[src/rtl/ftf_pkg.sv]
// Shared constants and helpers for the iterative Fibonacci FTF encoder.
package ftf_pkg;

  typedef enum logic [1:0] {
    IDLE = 2'd0,
    RUN  = 2'd1,
    DONE = 2'd2
  } ftf_state_t;

  // Fibonacci number with FNS(1) = FNS(2) = 1; FNS(k<1) = 0.
  function automatic logic [63:0] fns(input int k);
    logic [63:0] a;
    logic [63:0] b;
    logic [63:0] t;
    a = 64'd1;
    b = 64'd1;
    t = 64'd0;
    if (k < 1) begin
      b = 64'd0;
    end else begin
      for (int n = 3; n <= k; n++) begin
        t = a + b;
        a = b;
        b = t;
      end
    end
    return b;
  endfunction

  // Number of bits needed to hold the values 0..v-1.
  function automatic int clog2(input logic [63:0] v);
    int w;
    w = 0;
    for (int n = 0; n < 63; n++) begin
      if ((64'd1 << n) < v) w = n + 1;
      else w = w;
    end
    return w;
  endfunction

endpackage

[src/rtl/ftf_step.sv]
// One greedy Fibonacci stage: compares the remainder with the threshold of
// bit idx, emits the code bit and subtracts the bit weight when it is set.
module ftf_step
  import ftf_pkg::*;
#(
  parameter int CODE_W = 25,
  parameter int DIN_W  = 18,
  parameter int IW     = 6
) (
  input  logic [DIN_W-1:0] r,
  input  logic [IW-1:0]    idx,
  output logic             code_bit,
  output logic [DIN_W-1:0] r_next
);

  localparam int AW = clog2(64'(CODE_W));

  logic [DIN_W-1:0] wt_tab [CODE_W];
  logic [DIN_W-1:0] th_tab [CODE_W];
  logic [DIN_W-1:0] wt;
  logic [DIN_W-1:0] th;
  logic [AW-1:0]    sel;

  // Weight is FNS(i+1); even bits use the weight as threshold, odd bits FNS(i+2).
  for (genvar g = 0; g < CODE_W; g++) begin : g_tab
    localparam logic [63:0] W_FULL = fns(g + 1);
    localparam logic [63:0] T_FULL = ((g % 2) == 0) ? fns(g + 1) : fns(g + 2);
    assign wt_tab[g] = W_FULL[DIN_W-1:0];
    assign th_tab[g] = T_FULL[DIN_W-1:0];
  end

  assign sel = idx[AW-1:0];

  // Table lookup for this bit position and one greedy subtraction.
  always_comb begin
    if (int'(idx) < CODE_W) begin
      wt = wt_tab[sel];
      th = th_tab[sel];
    end else begin
      wt = {DIN_W{1'b0}};
      th = {DIN_W{1'b1}};
    end
    code_bit = (r >= th);
    r_next   = code_bit ? (r - wt) : r;
  end

endmodule

[src/rtl/ftf_encoder_iter.sv]
// Iterative FTF encoder: resolves BPC codeword bits per RUN cycle through a
// chain of ftf_step stages, with valid/ready handshakes on both sides.
module ftf_encoder_iter
  import ftf_pkg::*;
#(
  parameter int  CODE_W = 25,
  parameter int  BPC    = 5,
  localparam int DIN_W  = clog2(fns(CODE_W + 2))
) (
  input  logic              clock,
  input  logic              reset,
  input  logic [DIN_W-1:0]  datain,
  input  logic              in_valid,
  output logic              in_ready,
  output logic [CODE_W-1:0] codeout,
  output logic              out_err,
  output logic              out_valid,
  input  logic              out_ready
);

  localparam int              PW     = clog2(64'(CODE_W)) + 1;
  localparam logic [DIN_W-1:0] MAX   = DIN_W'(fns(CODE_W + 2) - 64'd1);
  localparam logic [PW-1:0]   P_TOP  = PW'(CODE_W - 1);
  localparam logic [PW-1:0]   P_STEP = PW'(BPC);
  localparam logic [1:0]      S_IDLE = IDLE;
  localparam logic [1:0]      S_RUN  = RUN;
  localparam logic [1:0]      S_DONE = DONE;

  logic [1:0]        state;
  logic [DIN_W-1:0]  r;
  logic [PW-1:0]     p;
  logic              err;
  logic [CODE_W-1:0] code;
  logic [CODE_W-1:0] code_next;
  logic              last;

  logic [DIN_W-1:0]  rc       [BPC+1];
  logic [DIN_W-1:0]  step_r   [BPC];
  logic [PW-1:0]     lane_idx [BPC];
  logic [BPC-1:0]    lane_bit;
  logic [BPC-1:0]    lane_act;

  assign rc[0] = r;

  // Lane k handles bit p-k; lanes that would reach bit 0 pass r through.
  for (genvar k = 0; k < BPC; k++) begin : g_lane
    assign lane_idx[k] = p - PW'(k);
    assign lane_act[k] = (p > PW'(k));
    ftf_step #(
      .CODE_W(CODE_W),
      .DIN_W (DIN_W),
      .IW    (PW)
    ) u_step (
      .r       (rc[k]),
      .idx     (lane_idx[k]),
      .code_bit(lane_bit[k]),
      .r_next  (step_r[k])
    );
    assign rc[k+1] = lane_act[k] ? step_r[k] : rc[k];
  end

  // Bit 1 falls inside this cycle's window, so this is the final RUN cycle.
  assign last = (p <= P_STEP);

  // Merge the resolved bits into the codeword; force zero for out-of-range words.
  always_comb begin
    code_next = code;
    for (int i = 1; i < CODE_W; i++) begin
      for (int k = 0; k < BPC; k++) begin
        code_next[i] = (lane_act[k] && (lane_idx[k] == PW'(i))) ? lane_bit[k] : code_next[i];
      end
    end
    code_next[0] = last ? rc[BPC][0] : code[0];
    code_next    = (last && err) ? {CODE_W{1'b0}} : code_next;
  end

  // Handshake FSM plus remainder, bit pointer and codeword registers.
  always_ff @(posedge clock) begin
    if (reset) begin
      state   <= S_IDLE;
      r       <= {DIN_W{1'b0}};
      p       <= {PW{1'b0}};
      err     <= 1'b0;
      code    <= {CODE_W{1'b0}};
      out_err <= 1'b0;
    end else begin
      case (state)
        S_IDLE: begin
          if (in_valid) begin
            r       <= datain;
            p       <= P_TOP;
            err     <= (datain > MAX);
            code    <= {CODE_W{1'b0}};
            out_err <= 1'b0;
            state   <= S_RUN;
          end else begin
            state <= S_IDLE;
          end
        end
        S_RUN: begin
          r    <= rc[BPC];
          p    <= p - P_STEP;
          code <= code_next;
          if (last) begin
            out_err <= err;
            state   <= S_DONE;
          end else begin
            state <= S_RUN;
          end
        end
        S_DONE: begin
          if (out_ready) state <= S_IDLE;
          else state <= S_DONE;
        end
        default: begin
          state <= S_IDLE;
        end
      endcase
    end
  end

  assign in_ready  = (state == S_IDLE);
  assign out_valid = (state == S_DONE);
  assign codeout   = code;

endmodule
[config.mk]
export PLATFORM = ihp-sg13g2
export DESIGN_NAME = ftf_encoder_iter
export DESIGN_NICKNAME = d
export VERILOG_FILES = /design/src/rtl/ftf_pkg.sv /design/src/rtl/ftf_step.sv /design/src/rtl/ftf_encoder_iter.sv
export SDC_FILE = /design/constraint.sdc
export NUM_CORES = 1
export LEC_CHECK = 0
export ABC_AREA = 1
export ABC_CLOCK_PERIOD_IN_PS = 12050
export BUFFER_PORTS_ARGS = -buffer_cell sg13g2_buf_2
export CELL_PAD_IN_SITES_DETAIL_PLACEMENT = 1
export CELL_PAD_IN_SITES_GLOBAL_PLACEMENT = 1
export CORE_MARGIN = 20
export CORE_UTILIZATION = 30
export DETAILED_ROUTE_END_ITERATION = 8
export PLACE_DENSITY = 0.66
export SYNTH_ARGS = -nofsm -noshare
export SYNTH_HDL_FRONTEND = slang
export SYNTH_HIERARCHICAL = 1
export SYNTH_SLANG_ARGS = --single-unit
[constraint.sdc]
create_clock -name clock -period 12.05 [get_ports clock]
set_input_delay 0.6025 -clock clock [delete_from_list [all_inputs] [get_ports clock]]
set_output_delay 0.6025 -clock clock [all_outputs]
set_load 0.02 [all_outputs]
==> results of run 1 <==
[cell families after synthesis]
group                  synth area share, %
XOR/XNOR                              3.10
other                               0.0276
flip-flops                            9.89
AND/OR/NAND/NOR                       53.1
AO/OA/AOI/OAI                         20.4
buffers and inverters                 13.4
[through the flow]
step,utilization [%],cells,setup slack [ps]
after global placement,31.2,3019,2760
after global routing,31.7,3031,1080
after detailed placement,31.2,3019,2460
after CTS,31.7,3031,2360
final,31.7,3031,2270
after floorplan,-,2938,4730
[sequential cells by signal, indices dropped and copies added, names as in the netlist]
| register | flops |
|---|---|
| codeout | 25 |
| r | 18 |
| p | 6 |
| state | 2 |
| err | 1 |
| out_err | 1 |
[path summary, 6_finish.rpt]
check | startpoint | end | slack (ps) | cells past startpoint
setup / recovery | p[1] | r[1] | 2270 | 104
hold reg to reg | err | err | 310 | 2
setup reg to reg | p[1] | r[1] | 2270 | 104
hold / removal | err | err | 310 | 2
[layout make-up]
type,count,share of cell area (%)
multi-input cells,2319,73.8
inverters,408,8.46
clock buffers,9,1.50
clock inverters,3,0.0598
flip-flops and latches,53,9.51
repair buffers,186,5.27
tie cells,53,1.41
[critical path, delay by kind of cell, from the launching register on]
| family | cells | cell delay, ps |
|---|---|---|
| xor gates and xnor gates | 1 | 120 |
| buffers and inverters | 18 | 2540 |
| DFF | 1 | 260 |
| and+or+nand+nor | 68 | 5300 |
| AOI/OAI and AO/OA | 17 | 1440 |
[metal layers]
layer,vias to the layer above,share of wire [%]
Metal1,9517,-
Metal2,8695,50
Metal4,10,4.1
Metal3,403,46
Metal5,-,0.16
[synthesized netlist by cell type (36+ instances only)]
library cell,number
nor2_1,339
inv_1,373
nand2b_1,96
nor2_2,45
a21o_1,40
buf_1,43
xnor2_1,40
nand2_2,81
a22oi_1,36
dfrbpq_1,53
o21ai_1,254
nand2_1,687
nand3_1,297
a21oi_1,226
nor3_1,38
==> metrics.md, run 1 <==
| Metric | Value |
|---|---|
| Synth Flop Type | dfrbpq_1 |
| Initial DRC Count | between 900 and 1000 |
| Avg WL per Cell | 27.2 um |
| Netlist cell types | 35 |
| Site row count | 77 |
| # clock sinks | 53 |
| Clock Path Buffers | 2 |
| Die Ht | 336 um |
| Worst Path Arrival | between 9000 and 10000 ps |
| Synth warnings | 8 |
| Final Cell Area | approximately 0.027 mm^2 |
| Dpl hpwl | 71700 um |
| I/O Buffers | 49 |
| Register Area | 0.00260 mm^2 |
| Top cell type's share of synthesized area | 19.0% |
| Tap Cells | 0 |
| Yosys reg bits | 53 |
| Routed wl Metal4 | 3380 um |
| Metal2 Wirelength | slightly above 40000 um |
| Fmax | 0.102 GHz |
| Share of cells above drive strength 1 | about 7.7% |
| WS Path Type | reg -> reg |
| Drt via density | between 6 and 7 |
| Post-Syn Instances | 2886 |
| Max-cap violations | 0 |
| Worst path slowest cell | dfrbpq_1 |
| Die W | 336 um |
| Post-route ant nets | 0 |
| Number of global-route vias before repair | about 19000 |
| Most common cell after layout, fill and taps aside | nand2_1 |
| Core footprint | 0.0861 mm^2 |
| Status | complete, no violations |
| CTS buffer count | 9 |
| TritonCTS clock tree | done |
| Diode count | 0 |
| Vias post-DR | 18600 |
| Critical Path Max Stage Delay | 260 ps |
| Fin. Hold Viols | 0 |
| Detailed Route WL | 82300 um |
| Worst-path clk slew | 30 ps |
| Initial antenna violation count | 0 |
| Unrepaired setup endpoints after global routing | false |
| Worst Setup End Kind | flip-flop |
| Die area | 0.113 mm^2 |
| Total GRT Usage | about a tenth |
| H-tree depth | 3 |
| Count of final max-slew check failures | 0 |
| Worst Skew | 5.37 ps |
| Metal2 Usage GRT | 21.9% |
| Mean Syn Cell Area | 9.10 um^2 |
| Gr busiest metal | Metal2 |
| Post-cts repair resize count | 0 |
| Layout Nets | 3052 |
| Slew @ Worst Pin | approximately 560 ps |
| Starting Density | a little under a third |
| Max FO, Critical Path | 8 |
| Top post-synthesis cells by area | nand2_1 (19%), nand3_1 (10%), dfrbpq_1 (9.9%) |
| Global placer's final weighted congestion | around 0.54 |
| Placed inst area | 0.0269 mm^2 |
| Multi-input gate area | 0.0201 mm^2 |
| Hold Buf Count CTS | 0 |
| DRT Pass-1 Iters | 5 |
| Worst hold slack | 306 ps |
| GR Util Metal3 | 15.7% |
| Clock Tree Root | buf_16 |
| Cell mode on critical path | nand2_1 |
| Ports | 50 |
| Largest net degree at the start of global routing | 9 |
| Relative slew slack | 77.7% |
| Most frequent cells in the layout | nand2_1 (687), inv_1 (376), nor2_1 (339) |
| # Post-CTS Setup Buffers | 0 |
| Fillers | 7298 |
| Worst Path Required | 12090 ps |
| Post-route minimum period | just under 10000 ps |
| Metal3 WL post-DR | 38000 um |
| Drc violations | 0 |
| Pins over their fanout limit | 0 |
| Post-Synthesis Cell Area | 0.0263 mm^2 |
| Tcrit/Tclk final | between 80% and 90% |
| Cell taking the most area after synthesis | nand2_1 |
| Setup_tns | 0 ps |
| Worst Hold Class | reg -> reg |
| CP startpoint kind | flip-flop |
| Setup violations, final | 0 |
| Clock Latency Late Sink | 170 ps |
| Gr ovfl total | 0 |
| Global-route wire length before repair | 125000 um |
| Metal4 Track Usage GR | 0.177% |
| Area Overhead vs Synth | 3.94% |
| Seq/Total Area, Yosys | 9.89% |
Power of run 1 is left out: the tool's default activity adds up to more than one toggle a clock period on the data nets, which glitch-free logic cannot reach.
==> inputs of run 2 (changes only) <==
--- a/config.mk
+++ b/config.mk
@@ -6,14 +6,14 @@
 export NUM_CORES = 1
 export LEC_CHECK = 0
 export ABC_AREA = 1
-export ABC_CLOCK_PERIOD_IN_PS = 12050
+export ABC_CLOCK_PERIOD_IN_PS = 8400
 export BUFFER_PORTS_ARGS = -buffer_cell sg13g2_buf_2
 export CELL_PAD_IN_SITES_DETAIL_PLACEMENT = 1
 export CELL_PAD_IN_SITES_GLOBAL_PLACEMENT = 1
 export CORE_MARGIN = 20
 export CORE_UTILIZATION = 30
 export DETAILED_ROUTE_END_ITERATION = 8
-export PLACE_DENSITY = 0.66
+export PLACE_DENSITY = 0.68
 export SYNTH_ARGS = -nofsm -noshare
 export SYNTH_HDL_FRONTEND = slang
 export SYNTH_HIERARCHICAL = 1
==> constraint.sdc (replaced) <==
create_clock -name clock -period 8.4 [get_ports clock]
set_input_delay 0.42 -clock clock [delete_from_list [all_inputs] [get_ports clock]]
set_output_delay 0.42 -clock clock [all_outputs]
set_load 0.02 [all_outputs]
==> run 2 against run 1 <==
Compared with the run above:
- register-to-register slack got worse by 2000 ps
- maximum frequency rose by 20%
- clock skew rose by 3.4 ps
- setup slack got worse by 2000 ps
- critical path type unchanged
- critical path depth fell by 6
==> metrics.md, run 2 (synthesis results as in run 1) <==
| Metric | Value |
|---|---|
| Worst Setup End Kind | flip-flop |
| Metal2 Usage GRT | 23.1% (+1.2 points) |
| Cell mode on critical path | nand3_1 |
| Die W | 336 um (unchanged) |
| Worst Hold Class | reg -> reg |
| Setup violations, final | 0 (unchanged) |
| Fmax | 0.123 GHz (+20%) |
| Global-route wire length before repair | 129000 um (+2.8%) |
| Layout Nets | 3248 (+6.4%) |
| DRT Pass-1 Iters | 5 (unchanged) |
| Reg2Reg Depth | 98 (-5.8%) |
| Vias post-DR | 19500 (+4.9%) |
| Unrepaired setup endpoints after global routing | true |
| Core Util, Final | 34.7% (+3.0 points) |
| Max FO, Critical Path | 8 (unchanged) |
| Worst Path Arrival | 8170 ps (-1650 ps) |
| Register Area | 0.00261 mm^2 (+0.35%) |
| Worst path slowest cell | dfrbpq_2 |
| Count of final max-slew check failures | 0 (unchanged) |
| R2r endpoint | r[15] |
| Clock Tree Root | buf_16 |
| Fin. Hold Viols | 0 (unchanged) |
| I/O Buffers | 49 (unchanged) |
| Setup crit start | p[0] |
| DP Cell Count | 3142 (+4.1%) |
| Starting Density | 30.5% (unchanged) |
| Diode count | 0 (unchanged) |
| Worst-path clk slew | 30 ps (about the same) |
| Worst Path Required | 8450 ps (-3640 ps) |
| Relative slew slack | 79.4% (+1.7 points) |
| H-tree depth | 3 (unchanged) |
| Most frequent cells in the layout | nand2_1 (615), inv_1 (349), nor2_1 (323) |
| Cell family with most CP delay | simple AND/OR/NAND/NOR gates |
| R2R Setup Slk | 280 ps (-1990 ps) |
| Detailed Route WL | 85600 um (+4.0%) |
| Multi-input gate area | 0.0207 mm^2 (+2.9%) |
| Fillers | 7266 (-0.44%) |
| Die area | 0.113 mm^2 (unchanged) |
| Share of cells above drive strength 1 | 13.6% (+5.9 points) |
| Largest net degree at the start of global routing | 9 (unchanged) |
| Gr busiest metal | Metal2 |
| Tap Cells | 0 (unchanged) |
| Pins over their fanout limit | 0 (unchanged) |
| Routed wl Metal4 | 3940 um (+17%) |
| Tcrit/Tclk final | 96.7% (+16 points) |
| Total GRT Usage | 9.53% (+0.20 points) |
| Avg WL per Cell | 26.5 um (-2.3%) |
| Worst r2r src | p[0] |
| Clock Latency Late Sink | 170 ps (about the same) |
| Max reg flops | 25 (unchanged) |
| Post-route minimum period | 8120 ps (-1660 ps) |
| Ports | 50 (unchanged) |
| Hold Buf Count CTS | 0 (unchanged) |
| Initial antenna violation count | 0 (unchanged) |
| Metal3 WL post-DR | 38300 um (+0.95%) |
| Worst hold stages | 2 (unchanged) |
| GR Util Metal3 | 15.7% (-0.045 points) |
| Post-route ant nets | 0 (unchanged) |
| Buf/Inv on CP | 12 (-6) |
| Die Ht | 336 um (unchanged) |
| Worst hold slack | 304 ps (-2.26 ps) |
| Dpl hpwl | 73300 um (+2.3%) |
| CP startpoint kind | flip-flop |
| Clock Path Buffers | 2 (unchanged) |
| Drc violations | 0 (unchanged) |
| Most common cell after layout, fill and taps aside | nand2_1 |
| Worst min-delay path endpoint | codeout[16] |
| Slew @ Worst Pin | 515 ps (-43.4 ps) |
| Critical Path Max Stage Delay | 240 ps (-20 ps) |
| Metal4 Track Usage GR | 0.0113% (-0.17 points) |
| Fin cells | 3227 (+6.5%) |
| Global placer's final weighted congestion | 0.526 (-2.9%) |
| Site row count | 77 (unchanged) |
| Worst Skew | 8.81 ps (+3.44 ps) |
| Status | complete, no violations |
| Gr ovfl total | 0 (unchanged) |
| WS Path Type | reg -> reg |
| Core footprint | 0.0861 mm^2 (unchanged) |
| Hold path start | codeout[16] |
| Drt via density | 6.06 (-1.4%) |
| TritonCTS clock tree | done |
| Number of global-route vias before repair | 19500 (+2.7%) |
| # clock sinks | 53 (unchanged) |
| Metal2 Wirelength | 43300 um (+6.1%) |
| Setup_tns | 0 ps (unchanged) |
| Max-cap violations | 0 (unchanged) |
| Initial DRC Count | 1093 (+20%) |
| CTS buffer count | 9 (unchanged) |
| Area Overhead vs Synth | 13.8% |
run 2: tightest hold or removal path, cell delays in order (launching register included):
cell	delay (ps)
dfrbpq_1	180
nand2b_1	40
a21oi_1	50
run 2: per-stage QoR:
stage	area, um^2	setup slack, ps
3_3_place_gp	27800	-137
6_report	29900	277
3_5_place_dp	27800	-274
4_1_cts	28300	6.03
2_1_floorplan	26600	1080
5_1_grt	29900	-525
run 2: metal layers:
| layer | vias up | part of all wire (%) |
|---|---|---|
| Metal1 | 9905 | - |
| Metal2 | 9162 | 51 |
| Metal3 | 474 | 45 |
| Metal4 | 5 | 4.6 |
| Metal5 | - | 0.012 |
run 2: repair_timing:
action                                  in CTS  in global routing
pin swaps                                    2                100
setup buffers                                5                 71
endpoints found under the setup margin      43                 43
gates resized for setup                     12                216
run 2: worst max path at each step:
stage	endpoint	slack, ps	depth (start not counted)
5_1_grt	r[15]	-530	98
2_1_floorplan	codeout[2]	1080	104
6_report	r[15]	280	98
3_3_place_gp	r[16]	-140	95
4_1_cts	r[16]	6	102
3_5_place_dp	r[16]	-270	103
run 2: final cells by class:
class | instances | share of cell area [%]
Multi-Input combinational cell | 2319 | 69.4
Sequential cell | 53 | 8.72
Clock buffer | 9 | 1.37
Timing Repair Buffer | 382 | 11.2
Inverter | 408 | 7.96
Tie cell | 53 | 1.29
Clock inverter | 3 | 0.0547
Power of run 2 is left out for the same reason.
==> inputs of run 3 (changes only) <==
--- a/config.mk
+++ b/config.mk
@@ -6,14 +6,14 @@
 export NUM_CORES = 1
 export LEC_CHECK = 0
 export ABC_AREA = 1
-export ABC_CLOCK_PERIOD_IN_PS = 8400
+export ABC_CLOCK_PERIOD_IN_PS = 10000
 export BUFFER_PORTS_ARGS = -buffer_cell sg13g2_buf_2
 export CELL_PAD_IN_SITES_DETAIL_PLACEMENT = 1
 export CELL_PAD_IN_SITES_GLOBAL_PLACEMENT = 1
 export CORE_MARGIN = 20
 export CORE_UTILIZATION = 30
 export DETAILED_ROUTE_END_ITERATION = 8
-export PLACE_DENSITY = 0.68
+export PLACE_DENSITY = 0.66
 export SYNTH_ARGS = -nofsm -noshare
 export SYNTH_HDL_FRONTEND = slang
 export SYNTH_HIERARCHICAL = 1
==> constraint.sdc (replaced) <==
create_clock -name clock -period 10 [get_ports clock]
set_input_delay 0.5 -clock clock [delete_from_list [all_inputs] [get_ports clock]]
set_output_delay 0.5 -clock clock [all_outputs]
set_load 0.02 [all_outputs]
==> run 3 against run 2 <==
Compared with the run above:
- wire length down 3.1%
- first-iteration DRC count decreased by 12%
- non-clock buffer count decreased by 182
- die area unchanged
- cell area down 8.1%
- cell count shrank 5.6%
- maximum frequency shrank 8.5%
- setup slack better by 840 ps
- utilization down 2.8 points
- clock skew decreased by 0.84 ps
- critical path type unchanged
==> metrics.md, run 3 (synthesis results as in run 1) <==
| Metric | Value |
|---|---|
| Initial antenna violation count | 0 (unchanged) |
| Status | complete, no violations |
| Global-route wire length before repair | 127000 um (-1.6%) |
| Layout Nets | 3066 (-5.6%) |
| Setup_tns | 0 ps (unchanged) |
| Die area | 0.113 mm^2 (unchanged) |
| Avg WL per Cell | 27.2 um (+2.7%) |
| Post-route minimum period | 8880 ps (+757 ps) |
| CTS buffer count | 9 (unchanged) |
| Max-cap violations | 0 (unchanged) |
| TritonCTS clock tree | done |
| Core footprint | 0.0861 mm^2 (unchanged) |
| DP Cell Count | 3027 (-3.7%) |
| Buf/Inv on CP | 15 (+3) |
| # clock sinks | 53 (unchanged) |
| R2R Setup Slk | 1120 ps (+840 ps) |
| Number of global-route vias before repair | 19100 (-1.9%) |
| Drc violations | 0 (unchanged) |
| Core Util, Final | 31.9% (-2.8 points) |
| Worst Path Required | 10040 ps (+1590 ps) |
| Site row count | 77 (unchanged) |
| Gr ovfl total | 0 (unchanged) |
| Most frequent cells in the layout | nand2_1 (682), inv_1 (373), nor2_1 (338) |
| Drt via density | 6.16 (+1.7%) |
| Clock Path Buffers | 2 (unchanged) |
| Max FO, Critical Path | 8 (unchanged) |
| Detailed Route WL | 83000 um (-3.1%) |
| Clock Latency Late Sink | 170 ps (about the same) |
| Most common cell after layout, fill and taps aside | nand2_1 |
| Fin cells | 3045 (-5.6%) |
| Hold Buf Count CTS | 0 (unchanged) |
| Slew @ Worst Pin | 593 ps (+77.6 ps) |
| Vias post-DR | 18800 (-4.0%) |
| DRT Pass-1 Iters | 5 (unchanged) |
| Worst Skew | 7.97 ps (-0.845 ps) |
| Max reg flops | 25 (unchanged) |
| Global placer's final weighted congestion | 0.546 (+3.7%) |
| Worst Hold Class | reg -> reg |
| Relative slew slack | 76.3% (-3.1 points) |
| Fmax | 0.113 GHz (-8.5%) |
| Worst path slowest cell | dfrbpq_1 |
| Clock Tree Root | buf_16 |
| Worst-path clk slew | 30 ps (about the same) |
| Cell mode on critical path | nand2_1 |
| Total GRT Usage | 9.43% (-0.099 points) |
| Largest net degree at the start of global routing | 9 (unchanged) |
| Share of cells above drive strength 1 | 8.57% (-5.1 points) |
| CP startpoint kind | flip-flop |
| Diode count | 0 (unchanged) |
| Count of final max-slew check failures | 0 (unchanged) |
| Cell family with most CP delay | simple AND/OR/NAND/NOR gates |
| Dpl hpwl | 72300 um (-1.4%) |
| Area Overhead vs Synth | 4.58% |
| Tap Cells | 0 (unchanged) |
| Initial DRC Count | 967 (-12%) |
| H-tree depth | 3 (unchanged) |
| Ports | 50 (unchanged) |
| I/O Buffers | 49 (unchanged) |
| Pins over their fanout limit | 0 (unchanged) |
| Worst Setup End Kind | flip-flop |
| Place WS | 653 ps (+927 ps) |
| Tcrit/Tclk final | 88.8% (-7.9 points) |
| Worst Path Arrival | 8920 ps (+750 ps) |
| Die W | 336 um (unchanged) |
| Post-route ant nets | 0 (unchanged) |
| Setup violations, final | 0 (unchanged) |
| Final WS setup | 1120 ps (+843 ps) |
| Fin. Hold Viols | 0 (unchanged) |
| Starting Density | 30.5% (unchanged) |
| Die Ht | 336 um (unchanged) |
| WS Path Type | reg -> reg |
| Critical Path Max Stage Delay | 200 ps (-40 ps) |
[run 3: cell count changes in the layout (fill, tap and decap cells not counted), moves of 6 or more]
cell,previous run,this run
nand2_2,153,86
buf_16,15,9
buf_8,13,0
inv_1,349,373
buf_1,294,132
inv_2,52,31
nand2_1,615,682
nor2_2,61,46
a21oi_2,42,4
nor2_1,323,338
a21oi_1,188,226
[run 3: metrics by stage]
| stage | instance area [um^2] | hold slack (ps) |
|---|---|---|
| after global placement | 26900 | 294 |
| after global routing | 27500 | 322 |
| final | 27500 | 306 |
| after CTS | 27400 | 311 |
| after floorplan | 26600 | 283 |
| after detailed placement | 26900 | 298 |
[run 3: worst min-delay path: stages, from the launching register on]
cell      delay [ps]
dfrbpq_1         170
nand2_1           40
a21oi_1           60
[run 3: worst paths after layout]
kind              start          to  cells after the start
max                p[1]        r[1]                    104
min          codeout[5]  codeout[5]                      2
max reg2reg        p[1]        r[1]                    104
min reg2reg  codeout[5]  codeout[5]                      2
[run 3: what timing repair did]
| item | CTS | global route |
|---|---|---|
| gates resized for setup | 0 | 25 |
| setup buffers | 0 | 6 |
| endpoints found under the setup margin | 0 | 43 |
[run 3: per-layer routing]
layer / GRT usage, % / vias up / routed length (um)
Metal1: - / 9530 / -
Metal2: 22.7 / 8828 / 42500
Metal3: 15.6 / 403 / 37600
Metal4: 0.109 / 4 / 2840
Metal5: 0 / - / 24
[run 3: layout make-up]
class / count / area [um^2]
clock inverter: 3 / 16.3
multi-input combinational: 2319 / 20200
timing repair buffer: 200 / 1580
inverter: 408 / 2320
clock buffer: 9 / 408
fill: 7270 / 58600
tie: 53 / 385
sequential: 53 / 2600
Power of run 3 is left out for the same reason.
